**src/rtl/telemetry_pkg.sv**
```systemverilog
// Shared register map, CTRL layout and address helper for the telemetry counter bank.
package telemetry_pkg;

  localparam int unsigned RegCtrl         = 'h00;
  localparam int unsigned RegChEn         = 'h04;
  localparam int unsigned RegOvf          = 'h08;
  localparam int unsigned RegIrqEn        = 'h0C;
  localparam int unsigned RegShadowBase   = 'h10;
  localparam int unsigned RegShadowStride = 8;

  localparam int unsigned CtrlGenBit  = 0;
  localparam int unsigned CtrlSnapBit = 1;
  localparam int unsigned CtrlClrBit  = 2;

  typedef struct packed {
    logic [28:0] rsvd;
    logic        clr;
    logic        snap;
    logic        gen;
  } ctrl_t;

  // Word-aligned match; the byte lane bits of the address are ignored.
  function automatic logic offset_hit(logic [7:0] addr, int unsigned off);
    return addr[7:2] == 6'(off >> 2);
  endfunction

endpackage

```
**src/rtl/telemetry_counter_bank_if.sv**
```systemverilog
// Single-cycle MMIO request/ack port, same shape as the core data port.
interface telemetry_counter_bank_if;
  logic [7:0]  mem_addr_i;
  logic        mem_rd_i;
  logic [3:0]  mem_wr_i;
  logic [31:0] mem_data_wr_i;
  logic        mem_accept_o;
  logic        mem_ack_o;
  logic [31:0] mem_data_rd_o;

  modport master (
    output mem_addr_i, mem_rd_i, mem_wr_i, mem_data_wr_i,
    input  mem_accept_o, mem_ack_o, mem_data_rd_o
  );

  modport slave (
    input  mem_addr_i, mem_rd_i, mem_wr_i, mem_data_wr_i,
    output mem_accept_o, mem_ack_o, mem_data_rd_o
  );
endinterface

```
**src/rtl/tlm_counter_cell.sv**
```systemverilog
// One free-running event counter with its snapshot shadow register.
module tlm_counter_cell #(
  parameter int unsigned CNT_W = 48
) (
  input  logic             clk_i,
  input  logic             rst_ni,
  input  logic             inc,
  input  logic             clr,
  input  logic             snap,
  output logic [CNT_W-1:0] shadow,
  output logic             wrap
);

  logic [CNT_W-1:0] cnt_q, cnt_d;
  logic [CNT_W-1:0] shadow_q;

  // A clear swallows a coincident increment, so it cannot wrap either.
  assign wrap   = inc & ~clr & (&cnt_q);
  assign shadow = shadow_q;

  always_comb begin
    cnt_d = cnt_q;
    if (clr) begin
      cnt_d = '0;
    end else if (inc) begin
      cnt_d = cnt_q + CNT_W'(1);
    end
  end

  always_ff @(posedge clk_i or negedge rst_ni) begin
    if (!rst_ni) begin
      cnt_q    <= '0;
      shadow_q <= '0;
    end else begin
      cnt_q <= cnt_d;
      if (snap) begin
        shadow_q <= cnt_q;
      end
    end
  end

endmodule

```
**src/rtl/telemetry_counter_bank.sv**
```systemverilog
// Bank of NUM_CH event counters with snapshot shadows, sticky overflow and MMIO access.
// Optional overflow interrupt (IRQ_EN register and irq_o) is built when TLM_IRQ_EN is defined.
module telemetry_counter_bank
  import telemetry_pkg::*;
#(
  parameter int unsigned NUM_CH = 4,
  parameter int unsigned CNT_W  = 48
) (
  input  logic                  clk_i,
  input  logic                  rst_ni,
  input  logic [NUM_CH-1:0]     event_i,
  telemetry_counter_bank_if.slave mem,
  output logic [NUM_CH-1:0]     ovf_o
`ifdef TLM_IRQ_EN
  ,
  output logic                  irq_o
`endif
);

  logic              wr_en, rd_en, req;
  logic              wr_ctrl, wr_chen, wr_ovf;
  logic              snap, clr;
  ctrl_t             ctrl_wr, ctrl_rd;
  logic              gen_q, gen_d;
  logic [NUM_CH-1:0] en_q, en_d;
  logic [NUM_CH-1:0] ovf_q, ovf_d;
  logic [NUM_CH-1:0] inc, wrap;
  logic [CNT_W-1:0]  shadow [NUM_CH];
  logic [63:0]       sh_ext [NUM_CH];
  logic [31:0]       rdata, data_q;
  logic              ack_q;

  assign ctrl_wr = ctrl_t'(mem.mem_data_wr_i);
  assign wr_en   = |mem.mem_wr_i;
  // Write wins over a simultaneous read; either way one ack.
  assign rd_en   = mem.mem_rd_i & ~wr_en;
  assign req     = mem.mem_rd_i | wr_en;

  assign wr_ctrl = wr_en & offset_hit(mem.mem_addr_i, RegCtrl);
  assign wr_chen = wr_en & offset_hit(mem.mem_addr_i, RegChEn);
  assign wr_ovf  = wr_en & offset_hit(mem.mem_addr_i, RegOvf);
  assign snap    = wr_ctrl & ctrl_wr.snap;
  assign clr     = wr_ctrl & ctrl_wr.clr;

  assign inc = event_i & en_q & {NUM_CH{gen_q}};

  for (genvar g = 0; g < NUM_CH; g++) begin : gen_cell
    tlm_counter_cell #(
      .CNT_W (CNT_W)
    ) u_cell (
      .clk_i  (clk_i),
      .rst_ni (rst_ni),
      .inc    (inc[g]),
      .clr    (clr),
      .snap   (snap),
      .shadow (shadow[g]),
      .wrap   (wrap[g])
    );
    assign sh_ext[g] = 64'(shadow[g]);
  end

  always_comb begin
    gen_d = gen_q;
    en_d  = en_q;
    ovf_d = ovf_q;
    if (wr_ctrl) begin
      gen_d = ctrl_wr.gen;
    end
    if (wr_chen) begin
      en_d = mem.mem_data_wr_i[NUM_CH-1:0];
    end
    if (wr_ovf) begin
      ovf_d = ovf_d & ~mem.mem_data_wr_i[NUM_CH-1:0];
    end
    if (clr) begin
      ovf_d = '0;
    end
    // Applied last so a fresh overflow beats a coincident W1C.
    ovf_d = ovf_d | wrap;
  end

`ifdef TLM_IRQ_EN
  logic [NUM_CH-1:0] irq_en_q;
  logic              irq_q;

  always_ff @(posedge clk_i or negedge rst_ni) begin
    if (!rst_ni) begin
      irq_en_q <= '0;
      irq_q    <= 1'b0;
    end else begin
      if (wr_en && offset_hit(mem.mem_addr_i, RegIrqEn)) begin
        irq_en_q <= mem.mem_data_wr_i[NUM_CH-1:0];
      end
      irq_q <= |(ovf_q & irq_en_q);
    end
  end

  assign irq_o = irq_q;
`endif

  always_comb begin
    rdata       = '0;
    ctrl_rd     = '0;
    ctrl_rd.gen = gen_q;
    if (offset_hit(mem.mem_addr_i, RegCtrl)) begin
      rdata = ctrl_rd;
    end else if (offset_hit(mem.mem_addr_i, RegChEn)) begin
      rdata = 32'(en_q);
    end else if (offset_hit(mem.mem_addr_i, RegOvf)) begin
      rdata = 32'(ovf_q);
`ifdef TLM_IRQ_EN
    end else if (offset_hit(mem.mem_addr_i, RegIrqEn)) begin
      rdata = 32'(irq_en_q);
`endif
    end
    for (int unsigned i = 0; i < NUM_CH; i++) begin
      if (offset_hit(mem.mem_addr_i, RegShadowBase + RegShadowStride * i)) begin
        rdata = sh_ext[i][31:0];
      end
      if (offset_hit(mem.mem_addr_i, RegShadowBase + RegShadowStride * i + 4)) begin
        rdata = sh_ext[i][63:32];
      end
    end
  end

  always_ff @(posedge clk_i or negedge rst_ni) begin
    if (!rst_ni) begin
      gen_q  <= 1'b0;
      en_q   <= '0;
      ovf_q  <= '0;
      ack_q  <= 1'b0;
      data_q <= '0;
    end else begin
      gen_q  <= gen_d;
      en_q   <= en_d;
      ovf_q  <= ovf_d;
      ack_q  <= req;
      data_q <= rd_en ? rdata : '0;
    end
  end

  assign mem.mem_accept_o  = 1'b1;
  assign mem.mem_ack_o     = ack_q;
  assign mem.mem_data_rd_o = data_q;
  assign ovf_o             = ovf_q;

  logic unused_bits;
  assign unused_bits = ^{mem.mem_addr_i[1:0], ctrl_wr.rsvd, mem.mem_data_wr_i};

endmodule

```
**src/flat_wrapper.sv**
```systemverilog
// flat-port wrapper written by rule: the top's interface ports become plain ports
module telemetry_counter_bank_flat import telemetry_pkg::*;
#(
  parameter int unsigned NUM_CH = 4,
  parameter int unsigned CNT_W  = 48
)
  (clk_i, rst_ni, event_i, ovf_o, mem_mem_addr_i, mem_mem_rd_i, mem_mem_wr_i, mem_mem_data_wr_i, mem_mem_accept_o, mem_mem_ack_o, mem_mem_data_rd_o);
  telemetry_counter_bank_if mem_i ();
  input  logic clk_i;
  input  logic rst_ni;
  input  logic [NUM_CH-1:0] event_i;
  output logic [NUM_CH-1:0] ovf_o;
  input wire logic [$bits(mem_i.mem_addr_i)-1:0] mem_mem_addr_i;
  input wire logic [$bits(mem_i.mem_rd_i)-1:0] mem_mem_rd_i;
  input wire logic [$bits(mem_i.mem_wr_i)-1:0] mem_mem_wr_i;
  input wire logic [$bits(mem_i.mem_data_wr_i)-1:0] mem_mem_data_wr_i;
  output wire logic [$bits(mem_i.mem_accept_o)-1:0] mem_mem_accept_o;
  output wire logic [$bits(mem_i.mem_ack_o)-1:0] mem_mem_ack_o;
  output wire logic [$bits(mem_i.mem_data_rd_o)-1:0] mem_mem_data_rd_o;
  assign mem_i.mem_addr_i = mem_mem_addr_i;
  assign mem_i.mem_rd_i = mem_mem_rd_i;
  assign mem_i.mem_wr_i = mem_mem_wr_i;
  assign mem_i.mem_data_wr_i = mem_mem_data_wr_i;
  assign mem_mem_accept_o = mem_i.mem_accept_o;
  assign mem_mem_ack_o = mem_i.mem_ack_o;
  assign mem_mem_data_rd_o = mem_i.mem_data_rd_o;
  telemetry_counter_bank #(.NUM_CH(NUM_CH), .CNT_W(CNT_W)) u_core (.clk_i(clk_i), .rst_ni(rst_ni), .event_i(event_i), .mem(mem_i), .ovf_o(ovf_o));
endmodule
```
**config.mk**
```make
export PLATFORM = ihp-sg13g2
export DESIGN_NAME = telemetry_counter_bank_flat
export DESIGN_NICKNAME = d
export VERILOG_FILES = /design/src/rtl/telemetry_pkg.sv /design/src/rtl/telemetry_counter_bank_if.sv /design/src/rtl/tlm_counter_cell.sv /design/src/rtl/telemetry_counter_bank.sv /design/src/flat_wrapper.sv
export SDC_FILE = /design/constraint.sdc
export NUM_CORES = 1
export LEC_CHECK = 0
export BUFFER_PORTS_ARGS = -buffer_cell sg13g2_buf_2
export CORE_MARGIN = 20
export CORE_UTILIZATION = 45
export CTS_BUF_LIST = sg13g2_buf_8
export CTS_CLUSTER_DIAMETER = 50
export DETAILED_ROUTE_END_ITERATION = 8
export SLEW_MARGIN = 20
export SYNTH_ARGS = -nofsm -noshare
export SYNTH_HDL_FRONTEND = slang
export SYNTH_SLANG_ARGS = --single-unit
```
**constraint.sdc**
```tcl
create_clock -name clk_i -period 1.8 [get_ports clk_i]
set_clock_uncertainty 0.2 [all_clocks]
set_input_delay 0.27 -clock clk_i [delete_from_list [all_inputs] [get_ports clk_i]]
set_output_delay 0.27 -clock clk_i [all_outputs]
set_load 0.05 [all_outputs]
```
==> results of run 1 <==
==> per-layer routing <==
| layer | track usage | vias up | share of wire |
|---|---|---|---|
| Metal2 | 0.2361 | 7453 | 0.53 |
| Metal3 | 0.1395 | 423 | 0.42 |
| Metal1 | - | 7917 | - |
| Metal5 | 0 | - | 0 |
| Metal4 | 0.003825 | 0 | 0.044 |
==> flip-flops by register name (all words and copies together) (netlist names) <==
| signal | cells |
|---|---|
| u_core.gen_cell.u_cell.shadow | 192 |
| u_core.en_q | 4 |
| u_core.mem.mem_ack_o | 1 |
| u_core.ovf_o | 4 |
| u_core.gen_cell.u_cell.cnt_q | 192 |
| u_core.gen_q | 1 |
| u_core.mem.mem_data_rd_o | 32 |
==> path summary, 6_finish.rpt <==
check                      slack [ps]                                          endpoint  depth (start not counted)                                             start
max in group asynchronous         700            u_core.mem.mem_data_rd_o[17]$_DFF_PN0_                          4                                            rst_ni
hold / removal                     70    u_core.gen_cell[0].u_cell.cnt_q[0]$_DFFE_PN0P_                          5                                        event_i[0]
hold reg to reg                    80  u_core.gen_cell[3].u_cell.shadow[29]$_DFFE_PN0P_                          2  u_core.gen_cell[3].u_cell.shadow[29]$_DFFE_PN0P_
setup reg to reg                   20   u_core.gen_cell[0].u_cell.cnt_q[32]$_DFFE_PN0P_                         10    u_core.gen_cell[0].u_cell.cnt_q[4]$_DFFE_PN0P_
setup / recovery                   20   u_core.gen_cell[0].u_cell.cnt_q[32]$_DFFE_PN0P_                         10    u_core.gen_cell[0].u_cell.cnt_q[4]$_DFFE_PN0P_
min in group asynchronous         140    u_core.gen_cell[0].u_cell.cnt_q[8]$_DFFE_PN0P_                          2                                            rst_ni
==> power groups by stage <==
stage               logic (uW)  clock network, uW  registers, uW
floorplan                  448                  0          13400
global placement           672                  0          13500
detailed placement         694                  0          13500
CTS                        705               6240          13400
global route               799               6610          13400
finish                     724               6220          13400
==> cell type report <==
type | count | share of cell area
tie | 1 | 0.0001712
clock buffer | 87 | 0.04840
multi-input combinational | 1278 | 0.3343
timing repair buffer | 462 | 0.1131
clock inverter | 21 | 0.003851
sequential | 426 | 0.4923
inverter | 62 | 0.007959
==> logic make-up after synthesis <==
logic type	after synthesis	synth area share
AND/OR/NAND/NOR	731	0.1792
flip-flops	426	0.5493
buffers and inverters	343	0.07875
AO/OA/AOI/OAI	271	0.06913
multiplexers	171	0.08329
XOR/XNOR	105	0.04012
other	1	0.0001910
==> what timing repair did <==
action                     in CTS  in global routing
hold buffers                    5                  0
pin swaps                       4                 23
setup endpoints to repair      11                 81
hold endpoints to repair        9                  0
resized for setup               2                 15
setup buffers                   2                 13
==> worst reg2reg max path: cells and delay by family (launching register included) <==
kind                   cells  stage delay (ps)
buffers and inverters      5              580
AOI/OAI and AO/OA          1               70
and+or+nand+nor            4              590
DFF                        1              200
==> per-stage QoR <==
stage,power (uW),utilization
after floorplan,13870,-
after global placement,14180,0.4785
after detailed placement,14210,0.4786
after CTS,20330,0.5065
after global routing,20810,0.5083
final,20330,0.5083
==> cells in the final DEF, fill, tap and decap left out, types with 82 or more instances in the layout <==
| cell | synthesis | final |
|---|---|---|
| buf_8 | 7 | 129 |
| nand2_1 | 157 | 157 |
| o21ai_1 | 120 | 120 |
| nand3_1 | 82 | 82 |
| dfrbpq_1 | 426 | 423 |
| buf_2 | 94 | 133 |
| nand4_1 | 82 | 82 |
| mux2_1 | 167 | 167 |
| buf_1 | 143 | 226 |
| nor2_1 | 152 | 152 |
==> results.toml, run 1 <==
[route]
num_vias = 15790
ant_nets = 0
drt_iter0_markers = 828
wl_metal2_um = 41150
first_pass_iters = 5
drt-total-wl_um = 77360
drc_errors = 0
routed-wl-metal3_um = 32830
vias_per_cell = 6.758
metal4_wirelength_um = 3379
route.detailed.wl_per_inst_um = 33.10

[logic_synthesis]
ys_seq_elements = 426
synth_area_leader_cell = "dfrbpq_1"
yosysMostFrequentCell = "dfrbpq_1"
yosys-top-cells-area = "dfrbpq_1, mux2_1, nand2_1"
synth_cells = 2048
netlist_top_cells_count = "dfrbpq_1, mux2_1, nand2_1, nor2_1, buf_1"
seq_area_frac_synth = 0.5493
synth_top_area_frac = 0.5493
ys.flop_type = "dfrbpq_1"
synth_warnings = 1
synth.distinct_cells = 35
syn_area_sq_um = 37990
syn_nets = 2099
syn_avg_cell_area_sq_um = 18.55

[placed_design]
gp_congestion = 0.4633
dp_slack_ps = -140.8
dp_hpwl_um = 61600
numPortBuffers = 57
numPlacedInstances = 2210
detailed_place.area_sq_um = 39930

[final_layout]
n_antenna_cell = 0
drive_gt1_frac = 0.1498
fillers = 4535
multi_input_area_sq_um = 14170
stdcell_count = 2337
area_growth_pct = 11.60
seq_area_sq_um = 20870
final_area_sq_um = 42400
nets = 2361

[floorplanning]
start_util = 0.4554
fp.dieArea_sq_um = 109300
coreArea_sq_um = 83430
num_rows = 76
die_y_um = 330.6
num_tap_cells = 0
die_w_um = 330.6
ios = 89

[power_and_ir_drop]
vdd_drop_max_v = 0.01199
leakage_uw = 2.834
pwr-share-clk = 0.306
pwr-share-seq = 0.658
internal_power_uw = 17110
power_frac_comb = 0.036
p_switching_uw = 3218
swShare = 0.1582
pwr_density_cell_nw_per_um2 = 479.6

[worst_setup_path]
worstPathArrival_ps = 1790
cpPeakStageDelay_ps = 200
cp_slowest_cell = "dfrbpq_2"
worstSetupPathType = "reg2reg"
path_buf_inv = 5
crit_required_ps = 1810
cp_cell_sequence = "nand4_1, buf_2, buf_1, nor4_1, buf_2, nand4_1, buf_4, buf_4, or3_1, a21oi_1"
crit_fanout = 8
cp-end-kind = "register"
critical_path.top_delay_family = "simple AND/OR/NAND/NOR gates"
startpoint_type = "register"

[job]
maxCapViolCount = 0

[timing]
grt_setup_unrepaired = "yes"
tightest_slew_ps = 331.8
finalCritPeriodShare = 0.9889
drv_fanout = 1
whs_ps = 72.24
timing.fmax_mhz = 561.8
finalSetupViolations = 0
slew_violations = 0
relSlewSlack = 0.8677
finalHoldViolations = 0
timing.setup.tns_ps = 0
layout_setup_ws_ps = 19.91
min_period_ps = 1780

[status]
outcome = "finished, violations left"
violations = "fanout limit"

[global_route]
grt-ovfl-total = 0
grt_use_total = 0.09238
grt_start_max_net_pins = 17
grt_pass1_wl_um = 116800
grt_antenna_before_repair = 0
grt_pass1_vias = 15710

[clocking]
numCtsBuffers = 79
clk_path_buf_depth = 3
insertion_delay_ps = 350
cts_num_sinks = 426
clkSlewWorstSetupHoldPaths_ps = 30
cts_tree = "done"
clock_tree.root_cell = "buf_8"
htreeDepth = 4

[worst_hold_path]
hold_class = "in2reg"
Power figures use the tool's default switching activity.
==> run 2, diff against run 1 <==
PLACE_DENSITY = 0.66   (was default)
clock period = 1.5 ns   (was 1.8 ns; I/O delays follow)
==> results.toml, run 2 (synthesis gave the netlist of run 1 again) <==
[timing]
min_period_ps = 1708
finalHoldViolations = 0
finalSetupViolations = 155
layout_setup_ws_ps = -207.6
tightest_slew_ps = 404.7
slew_violations = 0
drv_fanout = 1
finalCritPeriodShare = 1.138
timing.setup.tns_ps = -14920
relSlewSlack = 0.8386
grt_setup_unrepaired = "yes"
timing.fmax_mhz = 585.6

[final_layout]
fillers = 4285
drive_gt1_frac = 0.2102
final_common_cell = "dfrbpq_1"
area_growth_pct = 22.26
final_area_sq_um = 46450
n_antenna_cell = 0
final_cell_mix = "dfrbpq_1, buf_1, buf_8"
stdcell_count = 2602
nets = 2603

[route]
metal4_wirelength_um = 2908
drc_errors = 0
drt_iter0_markers = 898
ant_nets = 0
route.detailed.wl_per_inst_um = 31.15
first_pass_iters = 5
routed-wl-metal3_um = 34230
num_vias = 16690
wl_metal2_um = 43900
vias_per_cell = 6.415
top_layer = "Metal5"
drt-total-wl_um = 81050

[global_route]
grt_antenna_before_repair = 1
grt_start_max_net_pins = 17
grt-ovfl-total = 0
grt_use_total = 0.09583
grt_pass1_vias = 16940
grt_pass1_wl_um = 122000

[power_and_ir_drop]
leakage_uw = 2.667
pwr-share-seq = 0.623
power_uw = 25710
pwr-share-clk = 0.337
pwr_density_cell_nw_per_um2 = 553.5
power_frac_comb = 0.041
p_switching_uw = 4194
swShare = 0.1631
internal_power_uw = 21510
vdd_drop_max_v = 0.02116

[status]
violations = "fanout limit, setup timing"
outcome = "finished, violations left"

[placed_design]
dp_hpwl_um = 62790
gp_congestion = 0.4648
detailed_place.area_sq_um = 41960
numPlacedInstances = 2398
numPortBuffers = 57
dp_slack_ps = -334.3

[worst_setup_path]
r2r_cells = 9
startpoint_type = "register"
timing.rr.end = "u_core.gen_cell[0].u_cell.cnt_q[44]$_DFFE_PN0P_"
crit_required_ps = 1540
worstSetupPathType = "reg2reg"
r2r_slack_ps = -210
worstPathArrival_ps = 1740
crit_fanout = 6
cp-end-kind = "register"
reg2reg_from = "u_core.gen_q$_DFFE_PN0P_"

[clocking]
cts_tree = "done"
insertion_delay_ps = 360
cts_num_sinks = 426
clk_path_buf_depth = 3
clock_tree.root_cell = "buf_8"
htreeDepth = 4
numCtsBuffers = 84
clkSlewWorstSetupHoldPaths_ps = 30

[worst_hold_path]
min_from = "event_i[2]"
holdPathStages = 5
min_delay_worst_endpoint = "u_core.gen_cell[2].u_cell.cnt_q[0]$_DFFE_PN0P_"
hold_class = "in2reg"

[job]
maxCapViolCount = 0

[floorplanning]
ios = 89
coreArea_sq_um = 83430
die_w_um = 330.6
num_rows = 76
start_util = 0.4554
die_y_um = 330.6
num_tap_cells = 0
fp.dieArea_sq_um = 109300
[run 2: cell types whose count changed in the layout (fill, tap and decap cells not counted), sizes merged]
| cell | before | now |
|---|---|---|
| buf | 544 | 793 |
| dlygate4sd3 | 5 | 10 |
| inv | 83 | 94 |
[run 2: what timing repair did]
| action | CTS | global route |
|---|---|---|
| endpoints found under the hold margin | 14 | 0 |
| pin swaps | 120 | 67 |
| gates resized for setup | 92 | 77 |
| setup endpoints to repair | 156 | 165 |
| setup buffers | 38 | 29 |
| hold buffers | 10 | 0 |
[run 2: final cells by class]
| class | count | area (sq um) | share of cell area |
|---|---|---|---|
| multi-input cells | 1278 | 14650 | 0.3155 |
| clock inverters | 32 | 277.6 | 0.005976 |
| tie cells | 1 | 7.258 | 0.0001562 |
| clock buffers | 104 | 2453 | 0.05281 |
| repair buffers | 699 | 7849 | 0.1690 |
| inverters | 62 | 337.5 | 0.007265 |
| flip-flops and latches | 426 | 20870 | 0.4493 |
[run 2: worst max-delay path by stage]
| stage | to | startpoint | depth (start not counted) | slack (ps) |
|---|---|---|---|---|
| after floorplan | u_core.gen_cell[0].u_cell.cnt_q[44]$_DFFE_PN0P_ | u_core.en_q[0]$_DFFE_PN0P_ | 9 | -110 |
| after global placement | u_core.gen_cell[0].u_cell.cnt_q[44]$_DFFE_PN0P_ | event_i[0] | 9 | -360 |
| after detailed placement | u_core.gen_cell[0].u_cell.cnt_q[44]$_DFFE_PN0P_ | event_i[0] | 9 | -330 |
| after CTS | u_core.gen_cell[0].u_cell.cnt_q[44]$_DFFE_PN0P_ | u_core.gen_q$_DFFE_PN0P_ | 9 | -200 |
| after global routing | u_core.gen_cell[0].u_cell.cnt_q[44]$_DFFE_PN0P_ | u_core.gen_q$_DFFE_PN0P_ | 9 | -290 |
| final | u_core.gen_cell[0].u_cell.cnt_q[44]$_DFFE_PN0P_ | u_core.gen_q$_DFFE_PN0P_ | 9 | -210 |
[run 2: power by group through the flow]
stage	Sequential, uW	Combinational (uW)	Clock (uW)
2_1_floorplan	16100	556	0
3_3_place_gp	16100	950	0
3_5_place_dp	16100	984	0
4_1_cts	16000	1030	8670
5_1_grt	16000	1150	9120
6_report	16000	1050	8660
[run 2: stage by stage]
stage	hold WS (ps)	utilization
floorplan	62.25	-
global placement	73.62	0.5029
detailed placement	75.88	0.5030
finish	28.22	0.5568
CTS	14.98	0.5486
global route	6.523	0.5568
[run 2: metal layers]
metal   vias up  track usage
Metal2     7836       0.2437
Metal1     8424            -
Metal3      429       0.1472
Metal5        -            0
Metal4        4     0.002068
[run 2: worst max-delay path, cell delays in order, from the launching register on]
cell      delay, ps
dfrbpq_2        190
buf_8            70
nand4_1         150
buf_4           140
or4_1           210
buf_8           100
nor4_2          160
buf_2           150
nand3_1          90
mux2_1          140
==> run 3, diff against run 2 <==
CORE_MARGIN = 30   (was 20)
CTS_BUF_LIST = default   (was sg13g2_buf_8)
==> results.toml, run 3 (synthesis gave the netlist of run 1 again) <==
[worst_setup_path]
cp-end-kind = "register"
r2r_slack_ps = -340
path_depth = 10
critical_path.top_delay_family = "simple AND/OR/NAND/NOR gates"
r2r_cells = 10
crit_top_cell = "buf_1"
reg2reg_from = "u_core.gen_q$_DFFE_PN0P_"
timing.rr.end = "u_core.gen_cell[2].u_cell.cnt_q[37]$_DFFE_PN0P_"
cp_cell_sequence = "buf_1, buf_8, nand4_1, buf_4, buf_1, nor4_2, and4_1, buf_1, nand4_1, a21oi_1"
cp_slowest_cell = "and4_1"
crit_fanout = 4
crit_required_ps = 1480
worstSetupPathType = "reg2reg"
startpoint_type = "register"
path_buf_inv = 5
worstPathArrival_ps = 1820
cpPeakStageDelay_ps = 240

[route]
first_pass_iters = 6
route.detailed.wl_per_inst_um = 32.27
drc_errors = 0
drt-total-wl_um = 83520
num_vias = 16910
ant_nets = 0
drt_iter0_markers = 1072
vias_per_cell = 6.533

[power_and_ir_drop]
pwr-share-clk = 0.416
leakage_uw = 2.634
power_uw = 29330
pwr-share-seq = 0.547
vdd_drop_max_v = 0.01256
pwr_density_cell_nw_per_um2 = 616.7
p_switching_uw = 4607
power_frac_comb = 0.036
internal_power_uw = 24720
swShare = 0.1571

[placed_design]
dp_slack_ps = -466.9
numPlacedInstances = 2426
gp_congestion = 0.4925
numPortBuffers = 57
dp_hpwl_um = 64730

[final_layout]
area_growth_pct = 25.19
drive_gt1_frac = 0.1963
final_util = 0.5711
n_antenna_cell = 0
fillers = 4139
final_common_cell = "dfrbpq_1"
final_cell_mix = "dfrbpq_1, buf_1, mux2_1"
nets = 2612
stdcell_count = 2588

[global_route]
grt_pass1_wl_um = 124100
grt-ovfl-total = 0
grt_antenna_before_repair = 1
grt_use_total = 0.08646
grt_start_max_net_pins = 17
grt_pass1_vias = 16920

[clocking]
cts_tree = "done"
cts_num_sinks = 426
insertion_delay_ps = 320
htreeDepth = 4
clock_tree.root_cell = "buf_16"
clk_path_buf_depth = 3
clkSlewWorstSetupHoldPaths_ps = 20
numCtsBuffers = 79

[status]
outcome = "finished, violations left"
violations = "fanout limit, setup timing"

[job]
maxCapViolCount = 0

[worst_hold_path]
min_from = "event_i[1]"
hold_class = "in2reg"
holdPathStages = 5
min_delay_worst_endpoint = "u_core.gen_cell[1].u_cell.cnt_q[0]$_DFFE_PN0P_"

[timing]
finalHoldViolations = 0
drv_fanout = 1
finalCritPeriodShare = 1.227
grt_setup_unrepaired = "yes"
relSlewSlack = 0.8462
tightest_slew_ps = 385.6
min_period_ps = 1840
finalSetupViolations = 146
timing.fmax_mhz = 543.5
whs_ps = 51.38
layout_setup_ws_ps = -339.9
slew_violations = 0

[floorplanning]
start_util = 0.4562
num_tap_cells = 0
die_y_um = 350.6
die_w_um = 350.6
fp.dieArea_sq_um = 122900
coreArea_sq_um = 83290
num_rows = 76
ios = 89
## run 3: cell count changes in the layout (fill, tap and decap cells not counted), moves of 5 or more
cell and delta:
buf_8 -112, inv_2 -5, inv_4 -5, buf_1 +32
buf_16 +82
## run 3: power groups by stage
stage	clock (uW)	combinational, uW	sequential (uW)
after floorplan	0	556	16100
after global placement	0	924	16200
after detailed placement	0	958	16200
after CTS	12200	1030	16000
after global routing	12700	1160	16100
final	12200	1060	16100
## run 3: how the worst max path moves through the flow
| stage | start | end |
|---|---|---|
| final | u_core.gen_q$_DFFE_PN0P_ | u_core.gen_cell[2].u_cell.cnt_q[37]$_DFFE_PN0P_ |
| after global routing | u_core.gen_q$_DFFE_PN0P_ | u_core.gen_cell[2].u_cell.cnt_q[37]$_DFFE_PN0P_ |
| after CTS | u_core.gen_cell[3].u_cell.cnt_q[26]$_DFFE_PN0P_ | u_core.gen_cell[3].u_cell.cnt_q[42]$_DFFE_PN0P_ |
| after detailed placement | event_i[3] | u_core.gen_cell[3].u_cell.cnt_q[45]$_DFFE_PN0P_ |
| after global placement | u_core.gen_cell[3].u_cell.cnt_q[29]$_DFFE_PN0P_ | u_core.gen_cell[3].u_cell.cnt_q[47]$_DFFE_PN0P_ |
| after floorplan | u_core.en_q[0]$_DFFE_PN0P_ | u_core.gen_cell[0].u_cell.cnt_q[44]$_DFFE_PN0P_ |
## run 3: per-layer routing
layer   routed length (um)  up-vias  global-route usage  share of wire
Metal1                   -     8429                   -              -
Metal3               34740      532              0.1310           0.42
Metal2               44930     7934              0.2196           0.54
Metal5                  58        -                   0        0.00069
Metal4                3788       13            0.004436          0.045
## run 3: through the flow
stage	setup TNS [ps]	area [sq um]
after floorplan	-576.9	38670
after detailed placement	-82670	41990
after global placement	-58210	41940
final	-26800	47560
after global routing	-38620	47560
after CTS	-19450	47030
## run 3: worst register-to-register path: stages, from the launching register on
cell	delay, ps
dfrbpq_2	200
buf_1	90
buf_8	80
nand4_1	130
buf_4	130
buf_1	80
nor4_2	210
and4_1	240
buf_1	90
nand4_1	150
a21oi_1	110
## run 3: repair_timing
item | CTS | global route
endpoints found under the setup margin | 168 | 174
setup buffers | 38 | 19
pin swaps | 93 | 52
hold buffers | 7 | 0
endpoints found under the hold margin | 14 | 0
cloned | 0 | 0
resized for setup | 96 | 62
## run 3: cell type report
type | count | area, sq um | share of cell area
Sequential cell | 426 | 20870 | 0.4389
Multi-Input combinational cell | 1278 | 14630 | 0.3076
Timing Repair Buffer | 713 | 7662 | 0.1611
Clock buffer | 89 | 3906 | 0.08213
Inverter | 62 | 337.5 | 0.007095
Clock inverter | 19 | 145.2 | 0.003052
Tie cell | 1 | 7.258 | 0.0001526
